### src/rtl/glacier_spawner_if.sv
// Control/status bundle between the game sequencer and the glacier spawner.
// The sequencer drives frame sync and control; the spawner returns slot state and event pulses.
interface glacier_spawner_if #(
  parameter int NUM_SLOTS = 4
);
  logic                     i_v_sync;
  logic                     i_enable;
  logic                     i_clear;
  logic [NUM_SLOTS-1:0]     o_active;
  logic [NUM_SLOTS*16-1:0]  o_pos_x;
  logic [NUM_SLOTS*16-1:0]  o_pos_y;
  logic                     o_busy;
  logic                     o_update_done;
  logic                     o_spawn;
  logic                     o_overflow;
  logic                     o_tick_dropped;

  modport master (
    output i_v_sync, i_enable, i_clear,
    input  o_active, o_pos_x, o_pos_y, o_busy,
    input  o_update_done, o_spawn, o_overflow, o_tick_dropped
  );

  modport slave (
    input  i_v_sync, i_enable, i_clear,
    output o_active, o_pos_x, o_pos_y, o_busy,
    output o_update_done, o_spawn, o_overflow, o_tick_dropped
  );
endinterface

### src/rtl/glacier_spawner.sv
// Glacier sprite slot manager: each frame tick walks every slot (drift down-left,
// retire past the bottom limit), then periodically loads a free slot at a random x.
module glacier_spawner #(
  parameter int          NUM_SLOTS    = 4,
  parameter int          SPAWN_PERIOD = 90,
  parameter logic [15:0] X_MIN        = 16'd150,
  parameter logic [15:0] Y_START      = 16'd96,
  parameter logic [15:0] Y_LIMIT      = 16'd500
) (
  input  logic          i_clk,
  input  logic          i_rst_n,
  glacier_spawner_if.slave bus
);
  localparam int               IDX_W     = (NUM_SLOTS > 1) ? $clog2(NUM_SLOTS) : 1;
  localparam int               CNT_W     = $clog2(SPAWN_PERIOD);
  localparam logic [IDX_W-1:0] LAST_IDX  = IDX_W'(NUM_SLOTS - 1);
  localparam logic [CNT_W-1:0] CNT_LAST  = CNT_W'(SPAWN_PERIOD - 1);
  localparam logic [15:0]      LFSR_SEED = 16'hACE1;

  typedef enum logic [1:0] {S_IDLE, S_WAIT, S_UPDATE, S_SPAWN} state_t;

  state_t                 state, state_next;
  logic [IDX_W-1:0]       idx;
  logic [NUM_SLOTS-1:0]   active;
  logic [15:0]            pos_x [NUM_SLOTS];
  logic [15:0]            pos_y [NUM_SLOTS];
  logic [CNT_W-1:0]       frame_cnt;
  logic [15:0]            lfsr;
  logic                   vs_prev;
  logic                   busy, update_done, spawn, overflow, tick_dropped;

  logic                   tick;
  logic                   lfsr_fb;
  logic                   free_found;
  logic [IDX_W-1:0]       free_idx;
  logic [NUM_SLOTS*16-1:0] pos_x_flat, pos_y_flat;

  assign tick    = bus.i_v_sync & ~vs_prev;
  assign lfsr_fb = lfsr[15] ^ lfsr[13] ^ lfsr[12] ^ lfsr[10];

  // NOTE: every signal written in an always_comb gets a default first, so no path leaves it unassigned and no latch is inferred.
  always_comb begin
    state_next = state;
    unique case (state)
      S_IDLE:   if (bus.i_enable) state_next = S_WAIT;
      S_WAIT: begin
        if (!bus.i_enable) state_next = S_IDLE;
        else if (tick)     state_next = S_UPDATE;
      end
      S_UPDATE: if (idx == LAST_IDX) state_next = S_SPAWN;
      S_SPAWN:  state_next = bus.i_enable ? S_WAIT : S_IDLE;
      default:  state_next = S_IDLE;
    endcase
    if (bus.i_clear) state_next = S_IDLE;
  end

  // Lowest-index free slot; the descending scan leaves the smallest index last.
  always_comb begin
    free_found = 1'b0;
    free_idx   = '0;
    for (int i = NUM_SLOTS - 1; i >= 0; i--) begin
      if (!active[i]) begin
        free_found = 1'b1;
        free_idx   = IDX_W'(i);
      end
    end
  end

  always_comb begin
    pos_x_flat = '0;
    pos_y_flat = '0;
    for (int k = 0; k < NUM_SLOTS; k++) begin
      pos_x_flat[16*k +: 16] = pos_x[k];
      pos_y_flat[16*k +: 16] = pos_y[k];
    end
  end

  // NOTE: sequential state uses non-blocking assignments so every register samples pre-edge values regardless of statement order.
  always_ff @(posedge i_clk) begin
    if (!i_rst_n) begin
      state        <= S_IDLE;
      idx          <= '0;
      active       <= '0;
      // NOTE: the slot arrays are reset explicitly because the visible positions must read zero after reset, not power-up garbage.
      for (int k = 0; k < NUM_SLOTS; k++) begin
        pos_x[k] <= '0;
        pos_y[k] <= '0;
      end
      frame_cnt    <= '0;
      lfsr         <= LFSR_SEED;
      vs_prev      <= 1'b0;
      busy         <= 1'b0;
      update_done  <= 1'b0;
      spawn        <= 1'b0;
      overflow     <= 1'b0;
      tick_dropped <= 1'b0;
    end else begin
      lfsr         <= {lfsr[14:0], lfsr_fb};
      vs_prev      <= bus.i_v_sync;
      state        <= state_next;
      busy         <= (state_next == S_UPDATE) || (state_next == S_SPAWN);
      update_done  <= 1'b0;
      spawn        <= 1'b0;
      overflow     <= 1'b0;
      tick_dropped <= 1'b0;

      if (bus.i_clear) begin
        active    <= '0;
        idx       <= '0;
        frame_cnt <= '0;
        for (int k = 0; k < NUM_SLOTS; k++) begin
          pos_x[k] <= '0;
          pos_y[k] <= '0;
        end
      end else begin
        unique case (state)
          S_WAIT: idx <= '0;
          S_UPDATE: begin
            tick_dropped <= tick;
            if (active[idx]) begin
              if (pos_y[idx] > Y_LIMIT) begin
                active[idx] <= 1'b0;
              end else begin
                pos_y[idx] <= pos_y[idx] + 16'd1;
                pos_x[idx] <= pos_x[idx] - 16'd1;
              end
            end
            idx <= idx + 1'b1;
          end
          S_SPAWN: begin
            tick_dropped <= tick;
            update_done  <= 1'b1;
            if (frame_cnt == CNT_LAST) begin
              frame_cnt <= '0;
              if (free_found) begin
                active[free_idx] <= 1'b1;
                pos_x[free_idx]  <= X_MIN + {8'd0, lfsr[7:0]};
                pos_y[free_idx]  <= Y_START;
                spawn            <= 1'b1;
              end else begin
                overflow <= 1'b1;
              end
            end else begin
              frame_cnt <= frame_cnt + 1'b1;
            end
          end
          default: ;
        endcase
      end
    end
  end

  assign bus.o_active       = active;
  assign bus.o_pos_x        = pos_x_flat;
  assign bus.o_pos_y        = pos_y_flat;
  assign bus.o_busy         = busy;
  assign bus.o_update_done  = update_done;
  assign bus.o_spawn        = spawn;
  assign bus.o_overflow     = overflow;
  assign bus.o_tick_dropped = tick_dropped;
endmodule

### src/flat_wrapper.sv
// flat-port wrapper written by rule: the top's interface ports become plain ports
module glacier_spawner_flat 
#(
  parameter int          NUM_SLOTS    = 4,
  parameter int          SPAWN_PERIOD = 90,
  parameter logic [15:0] X_MIN        = 16'd150,
  parameter logic [15:0] Y_START      = 16'd96,
  parameter logic [15:0] Y_LIMIT      = 16'd500
)
  (i_clk, i_rst_n, bus_i_v_sync, bus_i_enable, bus_i_clear, bus_o_active, bus_o_pos_x, bus_o_pos_y, bus_o_busy, bus_o_update_done, bus_o_spawn, bus_o_overflow, bus_o_tick_dropped);
  glacier_spawner_if #(.NUM_SLOTS(NUM_SLOTS)) bus_i ();
  input  logic i_clk;
  input  logic i_rst_n;
  input wire logic [$bits(bus_i.i_v_sync)-1:0] bus_i_v_sync;
  input wire logic [$bits(bus_i.i_enable)-1:0] bus_i_enable;
  input wire logic [$bits(bus_i.i_clear)-1:0] bus_i_clear;
  output wire logic [$bits(bus_i.o_active)-1:0] bus_o_active;
  output wire logic [$bits(bus_i.o_pos_x)-1:0] bus_o_pos_x;
  output wire logic [$bits(bus_i.o_pos_y)-1:0] bus_o_pos_y;
  output wire logic [$bits(bus_i.o_busy)-1:0] bus_o_busy;
  output wire logic [$bits(bus_i.o_update_done)-1:0] bus_o_update_done;
  output wire logic [$bits(bus_i.o_spawn)-1:0] bus_o_spawn;
  output wire logic [$bits(bus_i.o_overflow)-1:0] bus_o_overflow;
  output wire logic [$bits(bus_i.o_tick_dropped)-1:0] bus_o_tick_dropped;
  assign bus_i.i_v_sync = bus_i_v_sync;
  assign bus_i.i_enable = bus_i_enable;
  assign bus_i.i_clear = bus_i_clear;
  assign bus_o_active = bus_i.o_active;
  assign bus_o_pos_x = bus_i.o_pos_x;
  assign bus_o_pos_y = bus_i.o_pos_y;
  assign bus_o_busy = bus_i.o_busy;
  assign bus_o_update_done = bus_i.o_update_done;
  assign bus_o_spawn = bus_i.o_spawn;
  assign bus_o_overflow = bus_i.o_overflow;
  assign bus_o_tick_dropped = bus_i.o_tick_dropped;
  glacier_spawner #(.NUM_SLOTS(NUM_SLOTS), .SPAWN_PERIOD(SPAWN_PERIOD), .X_MIN(X_MIN), .Y_START(Y_START), .Y_LIMIT(Y_LIMIT)) u_core (.i_clk(i_clk), .i_rst_n(i_rst_n), .bus(bus_i));
endmodule
### config.mk
export PLATFORM = asap7
export DESIGN_NAME = glacier_spawner_flat
export DESIGN_NICKNAME = d
export VERILOG_FILES = /design/src/rtl/glacier_spawner_if.sv /design/src/rtl/glacier_spawner.sv /design/src/flat_wrapper.sv
export SDC_FILE = /design/constraint.sdc
export NUM_CORES = 1
export LEC_CHECK = 0
export ABC_AREA = 1
export BUFFER_PORTS_ARGS = -buffer_cell BUFx2_ASAP7_75t_R
export CORE_UTILIZATION = 33
export CORNER = BC
export DETAILED_ROUTE_END_ITERATION = 6
export GPL_TIMING_DRIVEN = 1
export PLACE_DENSITY = 0.5
export SYNTH_ARGS = -nofsm -noshare
export SYNTH_HDL_FRONTEND = slang
export SYNTH_SLANG_ARGS = --single-unit
### constraint.sdc
# times in ps, capacitances in fF
create_clock -name i_clk -period 380 [get_ports i_clk]
set_input_delay 19 -clock i_clk [delete_from_list [all_inputs] [get_ports i_clk]]
set_output_delay 19 -clock i_clk [all_outputs]
set_load 1 [all_outputs]
Yosys cells after proc, flatten, opt, wreduce, memory -nomap -nowiden
Memory sizes are Yosys's and may differ from the RTL's. A register that Yosys moved wholly into a read port is not among the register bits.
Cells that the tools add are included.
{"block": "totals", "n_memories": 2, "latchBits": 0, "register_bits": 37, "elab_cells": 139, "output_inout_bits": 137, "ramBits": 128, "rom_bits": 0}
{"block": "op_classes", "n_reduce_logical": 15, "mul": 0, "eq_ne": 11, "n_lt_le_gt_ge": 5, "n_mux": 70, "div": 0, "n_addsub": 5, "shift": 0, "n_bitwise": 20}
{"name": "u_core.pos_x", "words": 4, "word_bits": 16, "rd": 5, "rd_ports_with_merged_regs": 1, "wr": 4, "line": "glacier_spawner.sv:25", "rtl": "logic [15:0] pos_x [NUM_SLOTS];"}
{"name": "u_core.pos_y", "words": 4, "word_bits": 16, "rd": 5, "rd_ports_with_merged_regs": 1, "wr": 4, "line": "glacier_spawner.sv:26", "rtl": "logic [15:0] pos_y [NUM_SLOTS];"}
{"operator": "$mux 16", "n": 12}
{"operator": "$reduce_or 16->1", "n": 4}
{"operator": "$mux 2", "n": 17}
{"operator": "$mux 1", "n": 30}
{"operator": "$add 16x1->16 const B", "n": 1}
{"operator": "$gt 16x9->1 const B", "n": 1}
{"operator": "$mux 4", "n": 4}
{"operator": "$sub 16x1->16 const B", "n": 1}
{"operator": "$eq 2x2->1 const B", "n": 5}
{"operator": "$add 8x8->9 const A", "n": 1}
{"operator": "$ne 2x1->1 const B", "n": 4}
{"operator": "$or 1x1->1", "n": 8}
{"operator": "$pmux 2 s4", "n": 1}
{"operator": "$pmux 4 s2", "n": 1}
{"operator": "$add 7x1->7 const B", "n": 1}
{"operator": "$eq 7x7->1 const B", "n": 1}
{"operator": "$mux 7", "n": 1}
{"operator": "$lt 2x3->1 const B", "n": 2}
{"operator": "$not 1->1", "n": 5}
{"operator": "$reduce_and 5->1", "n": 1}
{"operator": "$and 4x4->4", "n": 1}
{"operator": "$demux 1 s2", "n": 2}
{"operator": "$ge 2x1->1 const B", "n": 2}
{"operator": "$not 4->4", "n": 1}
{"operator": "14 further kinds", "n": 19}

Logic depth before layout (Yosys ltp)
Gate-level depths: netlist of run 1.
{"block": "depth", "word_depth": 12, "depth_mapped": 16}

Least setup slack after synthesis of run 1
Ideal clock, no wire load.
{"block": "synth_timing", "kind": "register to register", "from": "register (tool-made name)", "to": "memory u_core.pos_x[3][2]", "path_stages_with_launch": 14, "arrival_time_ps": 279.3, "path_buffers": 2, "path_slack_ps": 86.2, "cell_sequence": "DFFHQNx1 INVx3 BUFx3 AO21x1 OAI22x1 NOR2x1 NAND2x1 OAI21x1 OAI21x1 NAND3x2 INVx2 BUFx3 NAND2x1 OAI21x1"}
{"element": "end, declared", "line": "glacier_spawner.sv:25"}

==> results of run 1 <==
[metal layers]
layer | vias up | wire, um
M7 | - | 0
M6 | 0 | 0
M5 | 0 | 76
M4 | 107 | 176
M3 | 330 | 1420
M2 | 4870 | 1400
M1 | 3549 | -
[sequential cells by signal (all words and copies together) (netlist names), 2 cells and up, named ones only]
| signal | flops |
|---|---|
| u_core.pos_x | 64 |
| u_core.pos_y | 64 |
| u_core.lfsr | 16 |
| u_core.frame_cnt | 7 |
| u_core.bus.o_active | 4 |
| u_core.idx | 2 |
[path summary, 6_finish.rpt]
| path | endpoint | depth (start not counted) | slack (ps) | startpoint |
|---|---|---|---|---|
| worst max-delay path | u_core.pos_x[3][3] | 11 | 22 | register |
| worst min-delay path | u_core.bus.o_update_done | 5 | 6 | bus_i_clear |
| worst max register to register | u_core.pos_x[3][3] | 11 | 22 | register |
| worst min register to register | u_core.lfsr[9] | 1 | 30 | u_core.lfsr[8] |
[cell type report]
class / count / area (um2) / area share
well taps: 144 / 4.20 / 0.0288
repair buffers: 173 / 13.3 / 0.0913
flip-flops and latches: 166 / 48.4 / 0.332
clock inverters: 4 / 0.321 / 0.00220
inverters: 183 / 8.21 / 0.0563
multi-input cells: 653 / 66.1 / 0.453
clock buffers: 28 / 5.26 / 0.0361
[cells by family after synthesis]
| group | count (synthesis) | synth area share |
|---|---|---|
| AO/OA/AOI/OAI | 266 | 0.229 |
| XOR/XNOR | 10 | 0.0126 |
| AND/OR/NAND/NOR | 377 | 0.276 |
| flip-flops | 166 | 0.379 |
| buffers and inverters | 231 | 0.103 |
[worst max-delay path, delay by kind of cell (launching register included)]
| family | cells | cell delay (ps) |
|---|---|---|
| AO/OA/AOI/OAI | 6 | 111 |
| buffers and inverters | 2 | 82 |
| AND/OR/NAND/NOR | 3 | 80 |
| flip-flops | 1 | 48 |
[where the power goes]
group / internal, uW / leakage, uW / switching, uW
registers: 663 / 0.0272 / 4.32
logic: 15.3 / 0.0648 / 27.9
clock network: 386 / 0.00515 / 263
[cells in the final DEF (no fill, tap or decap), types with 4 or more instances in the layout]
cell,n
AND2x2,21
AND3x1,14
AO21x1,60
AOI21x1,19
BUFx10,16
BUFx12,4
BUFx2,157
BUFx3,13
BUFx6f,7
DFFHQNx1,165
INVx1,176
INVx3,5
NAND2x1,136
NAND3x1,16
NOR2x1,167
OA21x2,23
OAI21x1,148
OAI22x1,6
OR2x2,4
XOR2x2,7
[stage by stage]
stage,instance area [um2],hold slack (ps),instances,total power [uW],setup WS [ps]
2_1_floorplan,128,20.0,1050,727,86.2
3_3_place_gp,139,31.2,1307,730,20.3
3_5_place_dp,139,31.4,1307,730,11.8
4_1_cts,146,2.21,1351,1370,25.9
5_1_grt,146,2.18,1351,1390,5.43
6_report,146,6.39,1351,1360,22.2
[repair_timing]
item / CTS / global route
setup endpoints to repair: 0 / 0
endpoints found under the hold margin: 21 / 0
hold buffers: 12 / 0
==> results.md, run 1 <==
* Most common library cells after synthesis: 176 x INVx1, 167 x NOR2x1, 166 x DFFHQNx1, 148 x OAI21x1, 136 x NAND2x1
* Overflow left after global routing at 0
* Synth Cell Area at 128 um2
* Setup Skew at about 5 ps
* RSZ-0062 raised after global routing: no
* CTS tree: built
* Remaining routing DRC violations at 0
* Share of layout cells above drive strength 1 at 0.236
* Synth Flop Type: DFFHQNx1
* Vias in the first global route at ~8200
* CTS root buf: BUFx4
* Clock sink count at around 170
* Nets at 1199
* Endpoints failing setup at 0
* Area delta synth->final at 14.3%
* Bufs on Longest Clock Path at 2
* Status: finished clean
* Tightest Pin Transition at 118 ps
* Required time of the critical path at 441 ps
* Critical-path cell list: BUFx6f, OAI21x1, OAI22x1, NAND2x1, AOI21x1, OAI21x1, OAI21x1, NAND3x2, INVx2, NAND2x1, OAI21x1
* Post-synthesis sequential area ratio at 0.379
* Via count at 8856
* Crit share post-route at 0.942
* Busiest grt layer: M2
* F_max at 2790 MHz
* Max Cap Violations at 0
* Worst vdd ir at around 3.4 mV
* Syn_area_per_cell at between 0.1 and 0.15 um2
* Later-pin clock latency in the skew report at 65 ps
* Cell leakage power at a little under 0.1 uW
* Most instantiated library cell after synthesis: INVx1
* GR Layer Usage M4 at 0.0245
* IO Pins at ~140
* Drt first pass iters at 4
* Syn nets at roughly 1100
* Count of cell types in the netlist at 38
* DRT antenna net count at 0
* Crit-path slowest cell: INVx2
* Overall die area at between 400 and 500 um2
* Global-route wire length before repair at between 4 and 5 mm
* IO buf count at 141
* Setup CP Type: reg2reg
* CP Launch Type: register
* Drt wl/cell at roughly 2.3 um
* CTS buffer count at 17
* Ant. Diodes at 0
* PwrDens at ~9300 nW/um2
* Register bit total from synthesis at between 150 and 200
* Fin. max-slew vios at 0
* Core Region at about 380 um2
* Top cell type by total area after synthesis: DFFHQNx1
* M3 GRT Util at 0.150
* Vias/cell at 6.56
* CP Data Arrival Time at approximately 420 ps
* Clk slew on worst S/H paths at approximately 13 ps
* Syn Inst Count at 1050
* Drt initial violations at roughly 130
* M2 global-route usage at 0.197
* Crit end category: register
* Ys async rst share at 0
* Fin util at 0.383
* Post-cts sizing count at 0
* Synth top area share at 0.379
* Die height at ~22 um
* Final min period at 358 ps
* Fillers at just under 2000
* Largest net degree at the start of global routing at 58
* Largest cells by area after synthesis: DFFHQNx1 38%, OAI21x1 14%, NOR2x1 11%
* Site Rows at 72
* TNS Setup at 0 ps
* Final Hold Viols at 0
* Die Wd at 21.7 um
* Slew margin rel. at 0.632
* Hold Crit Class: in2reg
* Initial Utilization at 0.335
* Drt total wl at roughly 3 mm
* Dpl hpwl at between 2 and 2.5 mm
* Routability Congestion at 0.546
* Worst Path Max Fanout at 57
* YS warnings at 1
* Setup bufs post-CTS at 0
* CP max stage delay at approximately 49 ps
* Crit-path most repeated cell: OAI21x1
* GRT Overall Usage at 0.0799
* H-tree level count at 4
No activity file was read; power rests on OpenSTA's default activity.
==> inputs of run 2 (changes only) <==
- CORE_MARGIN: not set -> 3
- REMOVE_ABC_BUFFERS: not set -> 1
- clock period: 380 -> 445 ps (I/O delays scaled with it)
==> results.md, run 2 (synthesis gave the netlist of run 1 again) <==
* CP Launch Type: register
* Ant. Diodes at 0 (unchanged)
* Site Rows at 71 (-1.4%)
* Most common cell after layout, fill and taps aside: INVx1
* Largest net degree at the start of global routing at 58 (unchanged)
* Fillers at 1948 (-1.9%)
* Hold Crit Class: in2reg
* H-tree level count at 4 (unchanged)
* Fin. max-slew vios at 0 (unchanged)
* Die height at 25.7 um (+18%)
* Setup CP Type: reg2reg
* Worst path bufs/invs at 2 (unchanged)
* Drt first pass iters at 3 (-1)
* Post-DP Area at 138 um2 (-0.79%)
* Power Total at 1160 uW (-15%)
* Crit end category: register
* Remaining routing DRC violations at 0 (unchanged)
* Critical-path cell list: INVx3, NOR2x1, NOR2x1, NOR2x1, NAND2x1, NOR2x1, NAND2x1, OAI21x1, OAI21x1, NAND3x1, NAND2x1, BUFx3, NOR2x1
* Post-cts sizing count at 0 (unchanged)
* Crit-path most repeated cell: NOR2x1
* CP max stage delay at 49 ps (about the same)
* CTS root buf: BUFx4
* Setup Skew at 4.73 ps (-0.291 ps)
* Clk slew on worst S/H paths at 14 ps (about the same)
* Setup bufs post-CTS at 0 (unchanged)
* Area delta synth->final at 13.4%
* Worst vdd ir at 3.51 mV (+4.8%)
* Delay-heaviest family, CP: simple AND/OR/NAND/NOR gates
* Via count at 8775 (-0.91%)
* Worst Path Max Fanout at 45 (-21%)
* Global-route wire length before repair at 4.95 mm (+5.5%)
* Overall die area at 659 um2 (+40%)
* Final min period at 397 ps (+39.1 ps)
* Die Wd at 25.7 um (+18%)
* Bufs on Longest Clock Path at 2 (unchanged)
* Routability Congestion at 0.537 (-1.7%)
* CTS Hold Bufs at 11 (-1)
* Later-pin clock latency in the skew report at 66 ps (about the same)
* Crit-path slowest cell: BUFx3
* IO Pins at 142 (unchanged)
* Overflow left after global routing at 0 (unchanged)
* DRT antenna net count at 0 (unchanged)
* Share of layout cells above drive strength 1 at 0.230 (-0.00638)
* Dpl hpwl at 2.49 mm (+9.9%)
* PwrDens at 7990 nW/um2 (-14%)
* F_max at 2520 MHz (-9.8%)
* TNS Setup at 0 ps (unchanged)
* Nets at 1189 (-0.83%)
* Endpoints failing setup at 0 (unchanged)
* Slew margin rel. at 0.501 (-0.131)
* Crit share post-route at 0.892 (-0.0498)
* Required time of the critical path at 505 ps (+64 ps)
* Final Hold Viols at 0 (unchanged)
* Core Region at 376 um2 (-1.4%)
* RSZ-0062 raised after global routing: no
* Clock sink count at 166 (unchanged)
* CTS tree: built
* Largest registers: u_core.pos_x (64), u_core.pos_y (64), u_core.lfsr (16)
* GRT Overall Usage at 0.0610 (-0.0189)
* Cell leakage power at 0.0959 uW (-1.3%)
* Drt wl/cell at 2.51 um (+10%)
* Tightest Pin Transition at 160 ps (+42.0 ps)
* Vias in the first global route at 8031 (-2.0%)
* Finished Cell Area at 145 um2 (-0.75%)
* CP Data Arrival Time at 457 ps (+39 ps)
* Drt initial violations at 102 (-20%)
* Fin util at 0.385 (+0.00248)
* CTS buffer count at 17 (unchanged)
* Status: finished clean
* Vias/cell at 6.55 (about the same)
* Most frequent cells in the layout: 176 x INVx1, 167 x NOR2x1, 165 x DFFHQNx1, 153 x BUFx2, 148 x OAI21x1
* Flop-to-flop setup slack at 48 ps (+26 ps)
* Initial Utilization at 0.340 (+0.00472)
* Max Cap Violations at 0 (unchanged)
* Drt total wl at 3.36 mm (+9.4%)
* IO buf count at 141 (unchanged)
[run 2: changes by cell type in the layout (fill, tap and decap cells not counted)]
cell	before	now
INVx6	0	2
BUFx2	157	153
BUFx12	4	3
BUFx6f	7	4
INVx3	5	6
BUFx4f	2	4
BUFx3	13	6
[run 2: power breakdown]
part / switching [uW] / internal [uW] / total [uW]
Sequential: 3.51 / 566 / 569
Combinational: 23.6 / 11.7 / 35.4
Clock: 233 / 319 / 552
[run 2: area by class of cell]
type                    instances  area, um2  share of cell area
multi-input cells             653       66.1               0.457
flip-flops and latches        166       48.4               0.335
repair buffers                163       12.3              0.0847
inverters                     183       8.21              0.0567
clock buffers                  25       4.97              0.0343
well taps                     142       4.14              0.0286
clock inverters                 7      0.627             0.00433
[run 2: path summary, 6_finish.rpt]
| kind | cells past startpoint | startpoint | to |
|---|---|---|---|
| max | 13 | register | u_core.pos_y[1][10] |
| min | 5 | i_rst_n | u_core.lfsr[4] |
| max reg2reg | 13 | register | u_core.pos_y[1][10] |
| min reg2reg | 1 | u_core.lfsr[8] | u_core.lfsr[9] |
[run 2: worst reg2reg max path, stage delays in order (launching register included)]
cell	delay [ps]
DFFHQNx2	47
INVx3	33
NOR2x1	57
NOR2x1	12
NOR2x1	13
NAND2x1	13
NOR2x1	10
NAND2x1	19
OAI21x1	15
OAI21x1	32
NAND3x1	28
NAND2x1	40
BUFx3	50
NOR2x1	24
[run 2: metal layers]
metal	vias to the layer above	GRT usage	routed length, um
M7	-	0	0
M6	0	0	0
M5	0	0.0173	138
M4	100	0.0266	278
M3	344	0.119	1560
M2	4802	0.134	1390
M1	3529	-	-
[run 2: through the flow]
stage                     std cells  hold WS [ps]  worst slack, ps
after floorplan                1002          17.1             -156
after global routing           1339         0.467             32.0
after global placement         1295          30.6             56.7
final                          1339          3.95             48.1
after detailed placement       1295          30.8             53.9
after CTS                      1338          1.08             60.9
==> inputs of run 3 (changes only) <==
- BUFFER_PORTS_ARGS: -buffer_cell BUFx2_ASAP7_75t_R -> not set
- DONT_BUFFER_PORTS: not set -> 1
- PLACE_DENSITY: 0.5 -> 0.46
==> results.md, run 3 (synthesis gave the netlist of run 1 again) <==
* H-tree level count at 4 (unchanged)
* Remaining routing DRC violations at 0 (unchanged)
* Drt wl/cell at 2.80 um (+12%)
* Fin. max-slew vios at 0 (unchanged)
* Crit end category: register
* Post-DP Area at 128 um2 (-7.4%)
* Setup Skew at 5.88 ps (+1.15 ps)
* Site Rows at 71 (unchanged)
* Via count at 8299 (-5.4%)
* RSZ-0062 raised after global routing: no
* Fin util at 0.361 (-0.0247)
* Vias/cell at 6.88 (+4.9%)
* Largest net degree at the start of global routing at 58 (unchanged)
* DRT antenna net count at 0 (unchanged)
* Vias in the first global route at 7717 (-3.9%)
* Routability Congestion at 0.530 (-1.2%)
* Largest registers: u_core.pos_x (64), u_core.pos_y (64), u_core.lfsr (16)
* Max Cap Violations at 0 (unchanged)
* CP Data Arrival Time at 463 ps (+6 ps)
* Bufs on Longest Clock Path at 2 (unchanged)
* Slew margin rel. at 0.417 (-0.0840)
* CTS buffer count at 17 (unchanged)
* Worst vdd ir at 3.15 mV (-10%)
* F_max at 2420 MHz (-3.9%)
* Overflow left after global routing at 0 (unchanged)
* CTS root buf: BUFx4
* IO buf count at 0 (-100%)
* Final min period at 413 ps (+15.9 ps)
* Endpoints failing setup at 0 (unchanged)
* Worst Path Max Fanout at 57 (+27%)
* Drt first pass iters at 4 (+1)
* Most frequent cells in the layout: 176 x INVx1, 167 x NOR2x1, 165 x DFFHQNx1, 148 x OAI21x1, 136 x NAND2x1
* Nets at 1057 (-11%)
* Area delta synth->final at 6.13%
* Ant. Diodes at 0 (unchanged)
* CTS tree: built
* Die height at 25.7 um (unchanged)
* Later-pin clock latency in the skew report at 67 ps (about the same)
* PwrDens at 8760 nW/um2 (+9.6%)
* Initial Utilization at 0.340 (unchanged)
* Tightest Pin Transition at 186 ps (+26.9 ps)
* Core Region at 376 um2 (unchanged)
* Setup CP Type: reg2reg
* TNS Setup at 0 ps (unchanged)
* Drt total wl at 3.38 mm (+0.57%)
* Share of layout cells above drive strength 1 at 0.134 (-0.0955)
* Required time of the critical path at 495 ps (-10 ps)
* Most common cell after layout, fill and taps aside: INVx1
* Cell leakage power at 0.0870 uW (-9.3%)
* Critical-path cell list: BUFx3, OAI21x1, NOR2x1, NOR2x1, NOR2x1, NAND2x1, NOR2x1, OAI21x1, OAI21x1, NAND3x2, NAND2x2, OAI21x1
* Drt initial violations at 105 (+2.9%)
* Status: finished clean
* Clk slew on worst S/H paths at 14 ps (about the same)
* Global-route wire length before repair at 4.93 mm (-0.57%)
* IO Pins at 142 (unchanged)
* Hold Crit Class: in2reg
* Dpl hpwl at 2.49 mm (+0.18%)
* GRT Overall Usage at 0.0614 (+0.000488)
* CP max stage delay at 53 ps (+4 ps)
* Final Hold Viols at 0 (unchanged)
* CP Launch Type: register
* Finished Cell Area at 135 um2 (-6.4%)
* Clock sink count at 166 (unchanged)
* Crit-path slowest cell: BUFx3
* Crit share post-route at 0.928 (+0.0358)
* Die Wd at 25.7 um (unchanged)
* Overall die area at 659 um2 (unchanged)
[run 3: final timing paths]
path / start / end / slack [ps] / cells after the start
min reg2reg: u_core.lfsr[14] / u_core.lfsr[15] / 29 / 1
min: bus_i_v_sync / u_core.bus.o_tick_dropped / 9 / 5
max: register / u_core.pos_x[3][4] / 32 / 12
max reg2reg: register / u_core.pos_x[3][4] / 32 / 12
[run 3: layer usage]
metal	GRT usage	vias up	share of wire	wire length (um)
M1	-	3265	-	-
M2	0.133	4618	0.41	1380
M3	0.121	319	0.47	1610
M4	0.0289	97	0.085	288
M5	0.0160	0	0.030	101
M6	0	0	0	0
M7	0	-	0	0
[run 3: metrics by stage]
stage	cells	setup slack, ps	hold WS, ps	power (uW)
floorplan	1002	-156	17.1	613
global placement	1155	44.2	19.5	620
detailed placement	1155	43.4	19.6	620
CTS	1207	46.9	3.45	1200
global route	1207	20.2	3.67	1210
finish	1207	32.1	8.58	1190
[run 3: final cells by class]
cell class / instances / area (um2)
multi-input combinational: 653 / 66.1
timing repair buffer: 31 / 2.65
inverter: 183 / 8.21
fill: 1946 / 240
sequential: 166 / 48.4
clock inverter: 6 / 0.569
tap: 142 / 4.14
clock buffer: 26 / 5.37
[run 3: worst max-delay path, delay by kind of cell (launching register included)]
kind	cells	cell delay [ps]
buffers and inverters	1	53
and+or+nand+nor	7	147
DFF	1	46
AOI/OAI and AO/OA	4	86
[run 3: what timing repair did]
action / in CTS / in global routing
setup buffers: 0 / 0
hold buffers: 20 / 0
endpoints found under the hold margin: 29 / 0
resized for setup: 0 / 0
[run 3: report_power, final]
part | internal (uW) | leakage, uW | switching [uW]
registers | 566 | 0.0272 | 3.72
logic | 12.4 | 0.0543 | 23.7
clock network | 346 | 0.00555 | 235
total | 924 | 0.0870 | 263
